[config.mk]
export PLATFORM = asap7
export DESIGN_NAME = delay_ram_scheduler
export DESIGN_NICKNAME = d
export VERILOG_FILES = /design/src/rtl/effects_pkg.sv /design/src/rtl/rr_arbiter2.sv /design/src/rtl/delay_ram_scheduler.sv
export SDC_FILE = /design/constraint.sdc
export NUM_CORES = 1
export LEC_CHECK = 0
export BUFFER_PORTS_ARGS = -buffer_cell BUFx2_ASAP7_75t_R
export CORE_ASPECT_RATIO = 1.1
export CORE_MARGIN = 2.5
export CORE_UTILIZATION = 40
export CORNER = WC
export CTS_BUF_LIST = BUFx16f_ASAP7_75t_R
export CTS_CLUSTER_SIZE = 28
export DETAILED_ROUTE_END_ITERATION = 10
export PLACE_DENSITY = 0.65
export SLEW_MARGIN = 20
export SYNTH_ARGS = -nofsm -noshare
export SYNTH_HDL_FRONTEND = slang
export SYNTH_SLANG_ARGS = --single-unit
[constraint.sdc]
# times in ps, capacitances in fF
create_clock -name clk -period 820 [get_ports clk]
set_input_delay 123 -clock clk [delete_from_list [all_inputs] [get_ports clk]]
set_output_delay 123 -clock clk [all_outputs]
set_load 3 [all_outputs]
[src/rtl/effects_pkg.sv]
// Shared definitions for the effects peripheral delay-RAM scheduler:
// RAM geometry, scheduler state encodings and status register layout.
package effects_pkg;

  localparam int unsigned RAM_AW   = 13;
  localparam int unsigned RAM_DW   = 8;
  localparam int unsigned STATUS_W = 8;

  typedef enum logic [1:0] {
    ST_IDLE    = 2'd0,
    ST_ACCESS  = 2'd1,
    ST_CAPTURE = 2'd2,
    ST_CLEAR   = 2'd3
  } sched_state_t;

  localparam int unsigned STAT_BUSY  = 0;
  localparam int unsigned STAT_LAST  = 1;
  localparam int unsigned STAT_EN_LO = 2;
  localparam int unsigned STAT_EN_HI = 3;
  localparam int unsigned STAT_CLR   = 4;

  // Assemble the status byte; unused bits stay 0.
  function automatic logic [STATUS_W-1:0] make_status(
    input logic       busy,
    input logic       last,
    input logic [1:0] en_m,
    input logic       clr
  );
    logic [STATUS_W-1:0] s;
    s = '0;
    s[STAT_BUSY] = busy;
    s[STAT_LAST] = last;
    s[STAT_EN_HI:STAT_EN_LO] = en_m;
    s[STAT_CLR] = clr;
    return s;
  endfunction

endpackage

[src/rtl/rr_arbiter2.sv]
// Two-way round-robin arbiter (combinational). On a tie the requester
// that did not win last is chosen; a lone eligible requester always wins.
module rr_arbiter2 (
  input  logic [1:0] eligible,
  input  logic       last,
  output logic       gnt_valid,
  output logic       gnt_idx
);

  // Pick the winner from the eligible set and the previous winner.
  always_comb begin
    gnt_valid = |eligible;
    gnt_idx   = 1'b0;
    case (eligible)
      2'b01:   gnt_idx = 1'b0;
      2'b10:   gnt_idx = 1'b1;
      2'b11:   gnt_idx = ~last;
      default: gnt_idx = 1'b0;
    endcase
  end

endmodule

[src/rtl/delay_ram_scheduler.sv]
// Time-multiplexes the shared dual-port delay RAM between the echo (0) and
// flanger (1) engines. Each access writes port A and reads port B; the read
// data returns to the owner with a one-cycle ack pulse, three cycles after
// grant. Optional build macro DELAY_RAM_CLEAR_EN adds clr_start and a
// CLEAR state that zero-fills the whole RAM.
module delay_ram_scheduler
  import effects_pkg::*;
#(
  parameter int unsigned AW   = RAM_AW,
  parameter int unsigned DW   = RAM_DW,
  parameter int unsigned NREQ = 2
) (
  input  logic               clk,
  input  logic               rst,
`ifdef DELAY_RAM_CLEAR_EN
  input  logic               clr_start,
`endif
  input  logic [NREQ-1:0]    en,
  input  logic [NREQ-1:0]    req,
  input  logic [NREQ-1:0]    we_req,
  input  logic [NREQ*AW-1:0] wadr_req,
  input  logic [NREQ*DW-1:0] wdat_req,
  input  logic [NREQ*AW-1:0] radr_req,
  output logic [NREQ-1:0]    ack,
  output logic [DW-1:0]      rdat,
  output logic [AW-1:0]      adr_a,
  output logic [DW-1:0]      dat_a,
  output logic               we_a,
  output logic [AW-1:0]      adr_b,
  input  logic [DW-1:0]      dat_b,
  output logic [7:0]         status
);

  sched_state_t  state;
  logic          rr_ptr;    // requester preferred on the next tie
  logic          last_gnt;  // most recent completed grant, for status
  logic          owner;     // requester owning the in-flight access

  logic [1:0]    eligible;
  logic          gnt_valid;
  logic          gnt_idx;

  logic          sel_we;
  logic [AW-1:0] sel_wadr;
  logic [DW-1:0] sel_wdat;
  logic [AW-1:0] sel_radr;

  assign eligible = req & en;

  rr_arbiter2 u_arb (
    .eligible  (eligible),
    .last      (~rr_ptr),
    .gnt_valid (gnt_valid),
    .gnt_idx   (gnt_idx)
  );

  // Operand mux for the requester the arbiter currently selects.
  always_comb begin
    sel_we = we_req[gnt_idx];
    if (gnt_idx) begin
      sel_wadr = wadr_req[2*AW-1:AW];
      sel_wdat = wdat_req[2*DW-1:DW];
      sel_radr = radr_req[2*AW-1:AW];
    end else begin
      sel_wadr = wadr_req[AW-1:0];
      sel_wdat = wdat_req[DW-1:0];
      sel_radr = radr_req[AW-1:0];
    end
  end

  // Scheduler FSM with all RAM-side and requester-side outputs registered.
  always_ff @(posedge clk) begin
    if (rst) begin
      state    <= ST_IDLE;
      rr_ptr   <= 1'b0;
      last_gnt <= 1'b0;
      owner    <= 1'b0;
      ack      <= '0;
      rdat     <= '0;
      adr_a    <= '0;
      dat_a    <= '0;
      we_a     <= 1'b0;
      adr_b    <= '0;
      status   <= '0;
    end else begin
      ack <= '0;
      case (state)
        ST_IDLE: begin
`ifdef DELAY_RAM_CLEAR_EN
          if (clr_start) begin
            adr_a  <= '0;
            dat_a  <= '0;
            we_a   <= 1'b1;
            state  <= ST_CLEAR;
            status <= make_status(1'b1, last_gnt, en, 1'b1);
          end else
`endif
          if (gnt_valid) begin
            owner  <= gnt_idx;
            adr_a  <= sel_wadr;
            dat_a  <= sel_wdat;
            we_a   <= sel_we;
            adr_b  <= sel_radr;
            state  <= ST_ACCESS;
            status <= make_status(1'b1, last_gnt, en, 1'b0);
          end else begin
            status <= make_status(1'b0, last_gnt, en, 1'b0);
          end
        end

        ST_ACCESS: begin
          we_a   <= 1'b0;
          state  <= ST_CAPTURE;
          status <= make_status(1'b1, last_gnt, en, 1'b0);
        end

        ST_CAPTURE: begin
          rdat     <= dat_b;
          ack      <= NREQ'(1) << owner;
          last_gnt <= owner;
          rr_ptr   <= ~owner;
          state    <= ST_IDLE;
          status   <= make_status(1'b0, owner, en, 1'b0);
        end

`ifdef DELAY_RAM_CLEAR_EN
        ST_CLEAR: begin
          if (adr_a == '1) begin
            we_a   <= 1'b0;
            state  <= ST_IDLE;
            status <= make_status(1'b0, last_gnt, en, 1'b0);
          end else begin
            adr_a  <= adr_a + AW'(1);
            status <= make_status(1'b1, last_gnt, en, 1'b1);
          end
        end
`endif

        default: begin
          we_a   <= 1'b0;
          state  <= ST_IDLE;
          status <= make_status(1'b0, last_gnt, en, 1'b0);
        end
      endcase
    end
  end

endmodule

==> flow_results.org, run 1 <==
** Outcome
- Outcome :: finished clean

** Drt
- Final routed DRC violation total :: 0
- Routed length on M3 :: 540 um
- Dividing the detail-routed wire length by the instance count gives ~2.5 um.
- After detailed routing, the M4 layer carries approximately 190 um of wire.
- In the routed layout, each cell is associated on average with a via count of between 6 and 7.
- Initial DRT Pass Iterations :: 3
- The routed layout has around 3600 vias.
- 1st-iter DRT viols :: 61
- Routed Wire Length :: around 1300 um
- After detailed routing, the wire length on M2 is about 440 um.
- Once detail routing completed, the nets flagged for antenna violations numbered 0.

** STA
- Clock Skew :: about 4.3 ps
- In the final timing run, aggregate negative setup slack is 0 ps.
- Unrepaired setup endpoints after global routing :: false
- Normalized max-slew margin :: about a quarter
- Final hold violation count :: 0
- Achievable frequency :: a little under 2000 MHz
- For the pin with the worst max-slew slack, the measured transition is 239 ps.
- In the finished design, the share of the clock period the worst path needs comes to between 60% and 70%.
- The number of max-slew violations in the final report is 0.
- For the finished layout, the period the worst path requires is just over 500 ps.
- On the final layout, the worst hold slack is roughly 90 ps.
- Final setup vio count :: 0

** Floorplan
- The floorplan step set the die width to 15.4 um.
- Total number of placement rows :: about 40
- The die covers roughly 250 sq um.
- 137 I/O pins were placed.
- Starting density of the core :: 41.5%
- After floorplanning, the core was sized to cover between 100 and 150 sq um.
- Die Span Y :: between 15 and 20 um

** Setup path
- Worst endpoint required time :: 850 ps
- Along the worst path, the maximum fanout reaches 39.
- The worst setup path is captured at a register.
- Arrival time worst endpoint :: ~550 ps
- For flop-to-flop paths, the worst setup slack is a little over 400 ps.
- STA classifies the critical path startpoint as a primary input.
- Critical path class :: in -> reg

** Power and ir drop
- Leakage Power :: approximately 630 nW
- The completed layout was analyzed and its total power is 179 uW.
- Total power per unit cell area :: about 3000 nW/um^2
- Worst IR drop on VDD :: roughly 1400 uV

** Global route
- Entering global routing, the biggest net connects 40 pins.
- For this run, the total global-route usage over all layers was measured as between 6 and 7%.
- Grt total ovfl :: 0
- Vias in the first global route :: ~3600
- The first global-routing pass estimated a little under 2000 um of wire.

** Run
- Count of max-cap constraint violations :: 0

** Logic synthesis
- After technology mapping, the gate count stands at 340.
- Of the post-synthesis cell area, the dominant cell type holds between 30 and 40%.
- Synthesis instantiated 24 different standard cells from the library.
- Portion of the post-synthesis area used by sequential elements :: 33.4%
- Post-synthesis sequential element count :: 54
- Dominant cell type by area after synthesis :: DFFHQNx1
- Per-instance average area after synthesis :: roughly 0.14 sq um
- After synthesis, the share of flip-flops with an asynchronous set or reset is 0%.
- For this run, the number of Yosys warnings is 1.
- Combined area of all synthesized cells :: 47.1 sq um
- Most frequent cells after synthesis :: 54 x DFFHQNx1, 54 x INVx1, 39 x AND3x1
- Top cells by area, synth :: DFFHQNx1 33%, AOI221x1 14%, AOI211x1 13%, OAI21x1 8.2%, AND3x1 7.2%
- The most used flip-flop cell after synthesis is DFFHQNx1.

** Place
- Gpl congestion :: between 0.5 and 0.6
- Detailed placement HPWL :: between 1000 and 1500 um
- Total of buffers placed on input and output ports :: between 100 and 150

** Clock tree
- Num CTS Buffers :: 5
- CTS resizes :: 0
- Clock-pin slew was measured on the worst setup and hold paths at roughly 19 ps.
- The clock reaches the later pin of the worst-skew pair after approximately 59 ps.
- Buffers inserted to repair hold after CTS numbered 0.
- In this run the clock root is driven by a BUFx16f.
- CTS tree :: built
- Clock buffer depth :: 2
- The number of setup buffers added after CTS is 0.
- Number of H-tree levels :: 2
- Clock tree sinks :: 54

** Cells and area
- Fillers :: approximately 620
- Compared with the post-synthesis result, the final layout area differs by 24.3%.
- Antenna Diode Count :: 0
- Of the cells placed in the final design, the portion with a size suffix greater than 1 is 39.7%.
- Final net count :: between 500 and 600

** Hold path
- Type of the most critical hold path :: reg -> reg
per-layer routing:
layer	global-route usage, %	part of all wire, %
M2	11.4	34
M3	10.9	42
M4	4.69	15
M5	3.30	9.9
M6	0	0
M7	0	0
registers in the layout, summed over array words and instances (netlist names):
signal    flops
adr_a        13
adr_b        13
dat_a         8
rdat          8
status        4
ack           2
state         2
last_gnt      1
owner         1
rr_ptr        1
we_a          1
placed cells by master (no fill, tap or decap), types with 5 or more instances in the layout:
master	netlist	final
AND3x1	39	39
INVx1	54	54
AND2x2	5	5
AOI221x1	33	33
BUFx2	35	137
BUFx16f	0	5
OR3x1	9	9
DFFHQNx1	54	54
OAI21x1	33	33
OA211x2	13	13
AOI211x1	34	34
layout make-up:
class	instances	area, sq um	share of cell area [%]
well taps	82	2.39	4.08
clock inverters	3	0.569	0.971
tie cells	4	0.175	0.299
inverters	54	2.36	4.03
multi-input cells	181	24.7	42.1
repair buffers	145	11.1	18.9
clock buffers	5	1.60	2.74
flip-flops and latches	54	15.7	26.9
through the flow:
| step | area [sq um] | instances | worst slack [ps] | util (%) |
|---|---|---|---|---|
| after floorplan | 47.3 | 343 | 452 | - |
| after global placement | 55.5 | 514 | 246 | 48.9 |
| after detailed placement | 56.4 | 520 | 244 | 49.7 |
| after CTS | 58.6 | 528 | 307 | 51.6 |
| after global routing | 58.6 | 528 | 281 | 51.6 |
| final | 58.6 | 528 | 301 | 51.6 |
logic make-up after synthesis:
logic type,Yosys count,synth area share [%]
AO/OA/AOI/OAI,123,41.1
other,1,0.0928
flip-flops,54,33.4
AND/OR/NAND/NOR,58,11.2
buffers and inverters,104,14.2
worst max-delay path, stage by stage:
cell	delay [ps]
BUFx2	85
NAND2x2	155
BUFx2	112
OAI21x1	28
AOI221x1	25
report_power, final:
part | internal, mW | switching (mW)
Sequential | 0.0689 | 0.00336
Clock | 0.0353 | 0.0260
Combinational | 0.0188 | 0.0258
worst paths after layout:
path         startpoint        end  depth (start not counted)
max               en[1]  adr_a[10]                          5
min            adr_b[1]   adr_b[1]                          1
max reg2reg    state[1]   adr_b[3]                          5
min reg2reg    adr_b[1]   adr_b[1]                          1
Power figures use the tool's default switching activity.
==> run 2, diff against run 1 <==
--- a/config.mk
+++ b/config.mk
@@ -13,7 +13,7 @@
 export CTS_BUF_LIST = BUFx16f_ASAP7_75t_R
 export CTS_CLUSTER_SIZE = 28
 export DETAILED_ROUTE_END_ITERATION = 10
-export PLACE_DENSITY = 0.65
+export PLACE_DENSITY = 0.68
 export SLEW_MARGIN = 20
 export SYNTH_ARGS = -nofsm -noshare
 export SYNTH_HDL_FRONTEND = slang
==> constraint.sdc (replaced) <==
# times in ps, capacitances in fF
create_clock -name clk -period 461 [get_ports clk]
set_input_delay 69.15 -clock clk [delete_from_list [all_inputs] [get_ports clk]]
set_output_delay 69.15 -clock clk [all_outputs]
set_load 3 [all_outputs]
==> run 2 against run 1 <==
Total power up 75%. Clock-buffer cell count unchanged. Via count increased by 0.47%. Critical endpoint is now adr_b[12].
==> flow_results.org, run 2 (synthesis gave the netlist of run 1 again) <==
** Drt
- The number of nets with antenna violations after detailed routing came to 0 (unchanged).
- The detailed-routing iteration count for the pre-antenna-repair pass came to 4 (+1).
- The number of remaining DRC errors is 0 (unchanged).
- WL per Instance :: 2.43 um (-1.2%)
- The via density per instance came to 6.77 (-0.28%).
- The count of routing violations after the opening detailed-route iteration is 55 (-9.8%).
- Routed Wire Length :: 1290 um (-0.46%)
- The overall via count from detail_route was 3604 (+0.47%).

** Clock tree
- The quantity of gates resized following cts is 0 (unchanged).
- TritonCTS built the clock tree.
- The tree is rooted in a BUFx16f.
- Hold-fix buffer count after cts :: 0 (unchanged)
- The level count of the clock H-tree came to 2 (unchanged).
- The number of buffers on the longest clock path came to 2 (unchanged).
- The number of buffers inserted during clock tree synthesis is 5 (unchanged).
- Clock latency on the worst-skew pair :: 57 ps (-2 ps)
- The clock-pin transition on the worst setup and hold timing paths came to 19 ps (about the same).
- The clock sink total was 54 (unchanged).
- Setup repair bufs after CTS :: 0 (unchanged)

** Setup path
- The worst setup path is launched from a register.
- Worst stage delay on the critical path :: 98 ps (-57 ps)
- The cell family contributing the most delay on the critical path is buffers and inverters.
- The maximum net fanout on the critical path was 23 (-41%).
- The worst setup path is captured at a register.
- The worst path arrival time came to 383 ps (-165 ps).
- The worst setup path is of the reg -> reg kind.
- Count of buffer and inverter cells on the critical path :: 1 (-1)
- Worst endpoint required time :: 489 ps (-361 ps)
- The slowest stage of the critical path belongs to the cell BUFx2.
- Walking the worst path, the cells encountered are NAND3x1 -> BUFx2 -> AOI211x1 -> AOI221x1.

** STA
- Measured slew at the worst slew-check pin :: 238 ps (-1.02 ps)
- Final clock period utilization by the worst path :: between 70% and 80%
- Final Hold Slack :: 45.9 ps (-44.0 ps)
- Final setup vio count :: 0 (unchanged)
- Final hold violation count :: 0 (unchanged)
- Count of final max-slew check failures :: 0 (unchanged)
- TNS Setup :: 0 ps (unchanged)
- The worst clock skew came to 2.61 ps (-1.70 ps).
- The worst path in the final design needs a cycle of 355 ps, including I/O delays and setup.
- Setup repair after global routing left no endpoint under its margin.
- The max-slew headroom at the worst pin is 25.7% (+0.32 points).
- The post-layout worst setup margin was 106 ps (-196 ps).
- Achievable frequency :: about 2800 MHz

** Power and ir drop
- The leakage power of the design came to 619 nW (-1.2%).
- The worst-case vdd ir drop is 2340 uV (+65%).
- The ratio of total power to cell area was 5350 nW/um^2 (+75%).

** Cells and area
- Registers with the highest flip-flop counts :: adr_a (13), adr_b (13)
- The net total in the final layout came to 533 (+0.76%).
- The library cell used most frequently in the layout, excluding fill and tap cells, is BUFx2.
- Leaving out fill and tap cells, the most frequent cells in the layout are 144 x BUFx2, 54 x INVx1, 54 x DFFHQNx1.
- The final cell count without fillers is 532 (+0.76%).
- The fraction of final layout cells with drive strength greater than 1 is 40.2% (+0.54 points).
- Layout Area Growth over Synthesis :: 24.2% (about the same)
- Antenna Diode Count :: 0 (unchanged)

** Floorplan
- Total number of placement rows :: 41 (unchanged)
- The die extent in x is 15.4 um (unchanged).
- The number of primary I/O pins was 137 (unchanged).
- Area of the die :: 252 sq um (unchanged)
- Core area :: 114 sq um (unchanged)
- Die Span Y :: 16.4 um (unchanged)
- The starting utilization of the core area was 41.5% (unchanged).

** Place
- The cell count after placement was 524 (+0.77%).
- Pre-CTS setup slack :: 92.1 ps (-152 ps)
- The number of I/O port buffers came to 132 (unchanged).
- The detailed placement HPWL came to 1020 um (+1.1%).
- Gpl congestion :: 0.530 (-0.75%)

** Global route
- The total grt overflow is 0 (unchanged).
- Vias in the first global route :: 3596 (+0.59%)
- Pin count of the biggest net entering global routing :: 31 (-23%)
- Combined global-route utilization of all metal layers :: 6.12% (+0.029 points)
- The first-pass GRT wire length was 1970 um (+1.4%).

** Outcome
- Outcome :: finished clean

** Hold path
- Type of the most critical hold path :: in -> reg

** Run
- The max capacitance violation total is 0 (unchanged).
[run 2: through the flow]
stage                     area, sq um  total power [mW]  utilization (%)
after floorplan                  47.3             0.189                -
after global placement           56.4             0.211             49.7
after detailed placement         56.4             0.211             49.7
after CTS                        58.5             0.315             51.5
after global routing             58.5             0.323             51.5
final                            58.5             0.313             51.5
[run 2: worst paths after layout]
check / startpoint / slack (ps) / cells past startpoint / to
worst max-delay path: rr_ptr / 106 / 4 / adr_b[12]
worst min register to register: adr_b[5] / 90 / 1 / adr_b[5]
worst max register to register: rr_ptr / 106 / 4 / adr_b[12]
worst min-delay path: wadr_req[1] / 46 / 3 / adr_a[1]
[run 2: cell type report]
cell class	instances	area [sq um]
tap	82	2.39
tie	4	0.175
clock buffer	5	1.60
clock inverter	3	0.496
fill	618	55.0
multi-input combinational	181	24.7
timing repair buffer	149	11.1
inverter	54	2.36
sequential	54	15.7
[run 2: worst register-to-register path: cells and delay by family, from the launching register on]
kind | cells | stage delay [ps]
compound gates | 2 | 97
buf+inv | 1 | 98
simple gates | 1 | 35
flops | 1 | 96
[run 2: routing by layer]
| metal | wire length (um) | vias to the layer above | share of wire, % | GRT usage (%) |
|---|---|---|---|---|
| M5 | 124 | 0 | 9.6 | 3.28 |
| M2 | 443 | 1867 | 34 | 11.9 |
| M7 | 0 | - | 0 | 0 |
| M6 | 0 | 0 | 0 | 0 |
| M1 | - | 1419 | - | - |
| M3 | 538 | 241 | 42 | 10.9 |
| M4 | 187 | 77 | 14 | 4.36 |
[run 2: power breakdown]
group | switching [mW] | leakage, nW | internal, mW
Combinational | 0.0461 | 430 | 0.0323
Clock | 0.0440 | 40.1 | 0.0618
Sequential | 0.00582 | 148 | 0.123
==> run 3, diff against run 2 <==
--- a/config.mk
+++ b/config.mk
@@ -5,6 +5,7 @@
 export SDC_FILE = /design/constraint.sdc
 export NUM_CORES = 1
 export LEC_CHECK = 0
+export ABC_AREA = 1
 export BUFFER_PORTS_ARGS = -buffer_cell BUFx2_ASAP7_75t_R
 export CORE_ASPECT_RATIO = 1.1
 export CORE_MARGIN = 2.5
@@ -13,7 +14,7 @@
 export CTS_BUF_LIST = BUFx16f_ASAP7_75t_R
 export CTS_CLUSTER_SIZE = 28
 export DETAILED_ROUTE_END_ITERATION = 10
-export PLACE_DENSITY = 0.68
+export PLACE_DENSITY = 0.69
 export SLEW_MARGIN = 20
 export SYNTH_ARGS = -nofsm -noshare
 export SYNTH_HDL_FRONTEND = slang
==> constraint.sdc (replaced) <==
# times in ps, capacitances in fF
create_clock -name clk -period 320 [get_ports clk]
set_input_delay 48 -clock clk [delete_from_list [all_inputs] [get_ports clk]]
set_output_delay 48 -clock clk [all_outputs]
set_load 3 [all_outputs]
==> run 3 against run 2 <==
Cell count is 0.38% lower. Register-to-register slack worse by 90 ps. Sequential power is 43% higher. Clock skew is 1.8 ps higher. Via count is 13% lower. Total power is 43% higher. Fmax is 17% higher. Worst hold slack worse by 28 ps. Clock power is 42% higher. Largest cell class unchanged.
==> flow_results.org, run 3 <==
** Logic synthesis
- The sequential element share of the synthesized area came to 37.9% (+4.5 points).
- For this run, the leading register cell type out of synthesis is DFFHQNx1.
- Top-area cell type share of the netlist area :: 37.9% (+4.5 points)
- Post-synthesis cell count :: 322 (-5.3%)
- Most frequent cells after synthesis :: 72 x AOI21x1, 56 x INVx1, 54 x DFFHQNx1
- Proportion of synthesized flip-flops having asynchronous set or reset :: 0% (unchanged)
- Top cells by area, synth :: DFFHQNx1 38%, AOI21x1 20%, OAI21x1 9.8%, AO21x1 7.6%, INVx1 5.9%
- The summed instance area of the synthesized netlist is 41.6 sq um (-12%).
- Post-synthesis sequential element count :: 54 (unchanged)
- Yosys synthesis warning count :: 1 (unchanged)
- Number of distinct library cells after synthesis :: 20 (-17%)
- The synthesized area divided by synthesized cell count is 0.129 sq um (-6.9%).
- Yosys instantiated no cell more often than AOI21x1.
- Dominant cell type by area after synthesis :: DFFHQNx1

** Setup path
- R2R depth :: 5 (+1)
- Arrival time worst endpoint :: 338 ps (-45 ps)
- The worst setup path is of the reg -> reg kind.
- The required time at the endpoint of the critical path is 354 ps (-135 ps).
- Ordered cell list for the critical path :: NAND2x1 -> AO21x2 -> BUFx6f -> AO21x1 -> AOI21x1
- R2R Path Start :: state[1]
- Worst R2R Setup Slack :: 16 ps (-90 ps)
- Crit Path Max Fanout :: 28 (+22%)
- Kind of end point of the critical path :: register
- The worst register-to-register path ends at dat_a[3].
- The worst setup path is launched from a register.
- For this design, the slowest cell found on the critical path is DFFHQNx1.
- Worst stage delay on the critical path :: 85 ps (-13 ps)

** Clock tree
- Num CTS Buffers :: 5 (unchanged)
- The clock sink total came to 54 (unchanged).
- Buffer cell driving the clock tree root :: BUFx16f
- The level count of the clock H-tree came to 2 (unchanged).
- CTS resizes :: 0 (unchanged)
- Clock edge transition at the registers on the reported setup and hold paths :: 19 ps (about the same)
- TritonCTS built the clock tree.
- The clock insertion delay at the later pin of the skew report was 58 ps (about the same).
- The hold-fix buffer count after cts is 0 (unchanged).
- The number of buffers on the longest clock path came to 2 (unchanged).
- Setup repair bufs after CTS :: 0 (unchanged)

** Global route
- The number of global-route vias before repair is 3165 (-12%).
- The overall routing resource usage was 5.71% (-0.41 points).
- The total grt overflow was 0 (unchanged).
- Global-route wire length before repair :: 1680 um (-15%)
- Pin count of the biggest net entering global routing :: 38 (+23%)

** Place
- The last weighted congestion value of the routability-driven placer came to 0.514 (-3.1%).
- The worst-case setup slack after placement is 15.9 ps (-76.1 ps).
- Total of buffers placed on input and output ports :: 132 (unchanged)
- The detailed placement HPWL is 921 um (-9.7%).
- The cell count after placement was 522 (-0.38%).

** Power and ir drop
- Total power per unit cell area :: 8370 nW/um^2 (+56%)
- Worst IR drop on VDD :: 3140 uV (+34%)
- The leakage power of the design is 644 nW (+4.1%).

** Cells and area
- Final net count :: 537 (+0.75%)
- The final cell count without fillers is 530 (-0.38%).
- The largest registers in the layout are adr_a (13), adr_b (13).
- The fill cell total of the finished layout was 598 (-3.2%).
- Highest-count cells in the layout ignoring fill and taps :: 139 x BUFx2, 72 x AOI21x1, 56 x INVx1
- Most common library cell in the layout ignoring fill and taps :: BUFx2
- The count of inserted antenna diode cells came to 0 (unchanged).
- Fraction of layout instances using a drive strength above 1 :: 40.3% (+0.086 points)
- Layout Area Growth over Synthesis :: 29.2%

** Floorplan
- The starting utilization of the core area was 41.9% (+0.40 points).
- Area of the die :: 231 sq um (-8.2%)
- The number of primary I/O pins is 137 (unchanged).
- Core area :: 99.2 sq um (-13%)
- Total number of placement rows :: 38 (-7.3%)
- The floorplan die height came to 15.7 um (-4.2%).
- Horiz. Die Dim :: 14.7 um (-4.1%)

** STA
- The max-slew headroom at the worst pin came to 50.4% (+25 points).
- The post-layout worst setup margin is 16.1 ps (-89.6 ps).
- Final Hold Slack :: 17.8 ps (-28.2 ps)
- The share of the cycle needed by the critical path after routing came to 95.0% (+18 points).
- Measured slew at the worst slew-check pin :: 159 ps (-78.9 ps)
- The hold violation count in the final report is 0 (unchanged).
- Unrepaired setup endpoints after global routing :: false
- Final setup vio count :: 0 (unchanged)
- Achievable frequency :: 3290 MHz (+17%)
- The time the worst path needs with I/O delays and setup was 304 ps (-51.4 ps).
- Clock Skew :: 4.37 ps (+1.76 ps)
- TNS Setup :: 0 ps (unchanged)
- Count of final max-slew check failures :: 0 (unchanged)

** Run
- The max capacitance violation total came to 0 (unchanged).

** Drt
- WL per Instance :: 2.09 um (-14%)
- Via count of the routed design :: 3144 (-13%)
- Initial DRT Pass Iterations :: 5 (+1)
- The final routed wirelength across all metal layers was 1110 um (-14%).
- Final antenna-violating net count :: 0 (unchanged)
- Routed length on M3 :: 446 um (-17%)
- M4 wirelength from detailed routing :: 169 um (-9.6%)
- Via density per instance :: 5.93 (-12%)
- 1st-iter DRT viols :: 50 (-9.1%)
- The length of routed wiring on M2 is 368 um (-17%).
- The number of remaining DRC errors is 0 (unchanged).

** Hold path
- Type of the most critical hold path :: in -> reg
- WHS Endpoint :: adr_b[1]
- In this run the most critical hold path is launched from radr_req[1].
- Number of stages on the worst hold path :: 3 (unchanged)

** Outcome
- Outcome :: finished clean
-- run 3: cell types whose count changed in the layout (fill, tap and decap cells not counted), sizes merged, moves of 3 or more --
cell and change:
AOI21 +71, OR3 -8, NAND2 +3, AO21 +34, OA211 -12, OA21 +14, INV +4, AOI221 -33
AOI211 -34, NOR2 +5, AND3 -37
-- run 3: how the worst max path moves through the flow --
| stage | start | to | slack [ps] | depth (start not counted) |
|---|---|---|---|---|
| floorplan | state[1] | dat_a[0] | 16 | 6 |
| CTS | rr_ptr | dat_a[3] | 15 | 5 |
| global route | rr_ptr | dat_a[3] | 2 | 5 |
| global placement | rr_ptr | dat_a[7] | 19 | 5 |
| finish | state[1] | dat_a[3] | 16 | 5 |
| detailed placement | rr_ptr | dat_a[3] | 16 | 5 |
-- run 3: logic make-up (layout without fill, tap and decap cells) --
family / count (synthesis) / after routing / synth area share [%]
compound gates: 161 / 161 / 42.1
other cells: 1 / 4 / 0.105
flops: 54 / 54 / 37.9
buf+inv: 87 / 216 / 15.6
simple gates: 19 / 19 / 4.32
-- run 3: layout make-up --
type,instances,area (sq um),share of cell area [%]
clock buffer,5,1.60,2.99
clock inverter,3,0.496,0.924
inverter,58,2.57,4.78
multi-input combinational,180,19.3,35.9
sequential,54,15.7,29.3
tap,76,2.22,4.13
tie,4,0.175,0.326
timing repair buffer,150,11.6,21.6
-- run 3: per-stage QoR --
stage,power [mW],utilization (%),instance area [sq um]
CTS,0.454,54.1,53.7
global placement,0.303,52.0,51.6
finish,0.449,54.1,53.7
floorplan,0.275,-,41.7
detailed placement,0.305,52.0,51.6
global route,0.464,54.1,53.7
-- run 3: per-layer routing --
layer	part of all wire [%]	track usage (%)
M2	33	11.1
M4	15	4.19
M5	11	3.65
M6	0	0
M3	40	9.56
M7	0	0
-- run 3: critical path, delay by kind of cell, from the launching register on --
family / cells / cell delay [ps]
DFF: 1 / 85
AOI/OAI and AO/OA: 3 / 120
and+or+nand+nor: 1 / 19
buffers and inverters: 1 / 52
-- run 3: power breakdown --
part | switching, mW | internal (mW)
clock network | 0.0619 | 0.0890
registers | 0.00660 | 0.177
logic | 0.0650 | 0.0493
total | 0.134 | 0.315
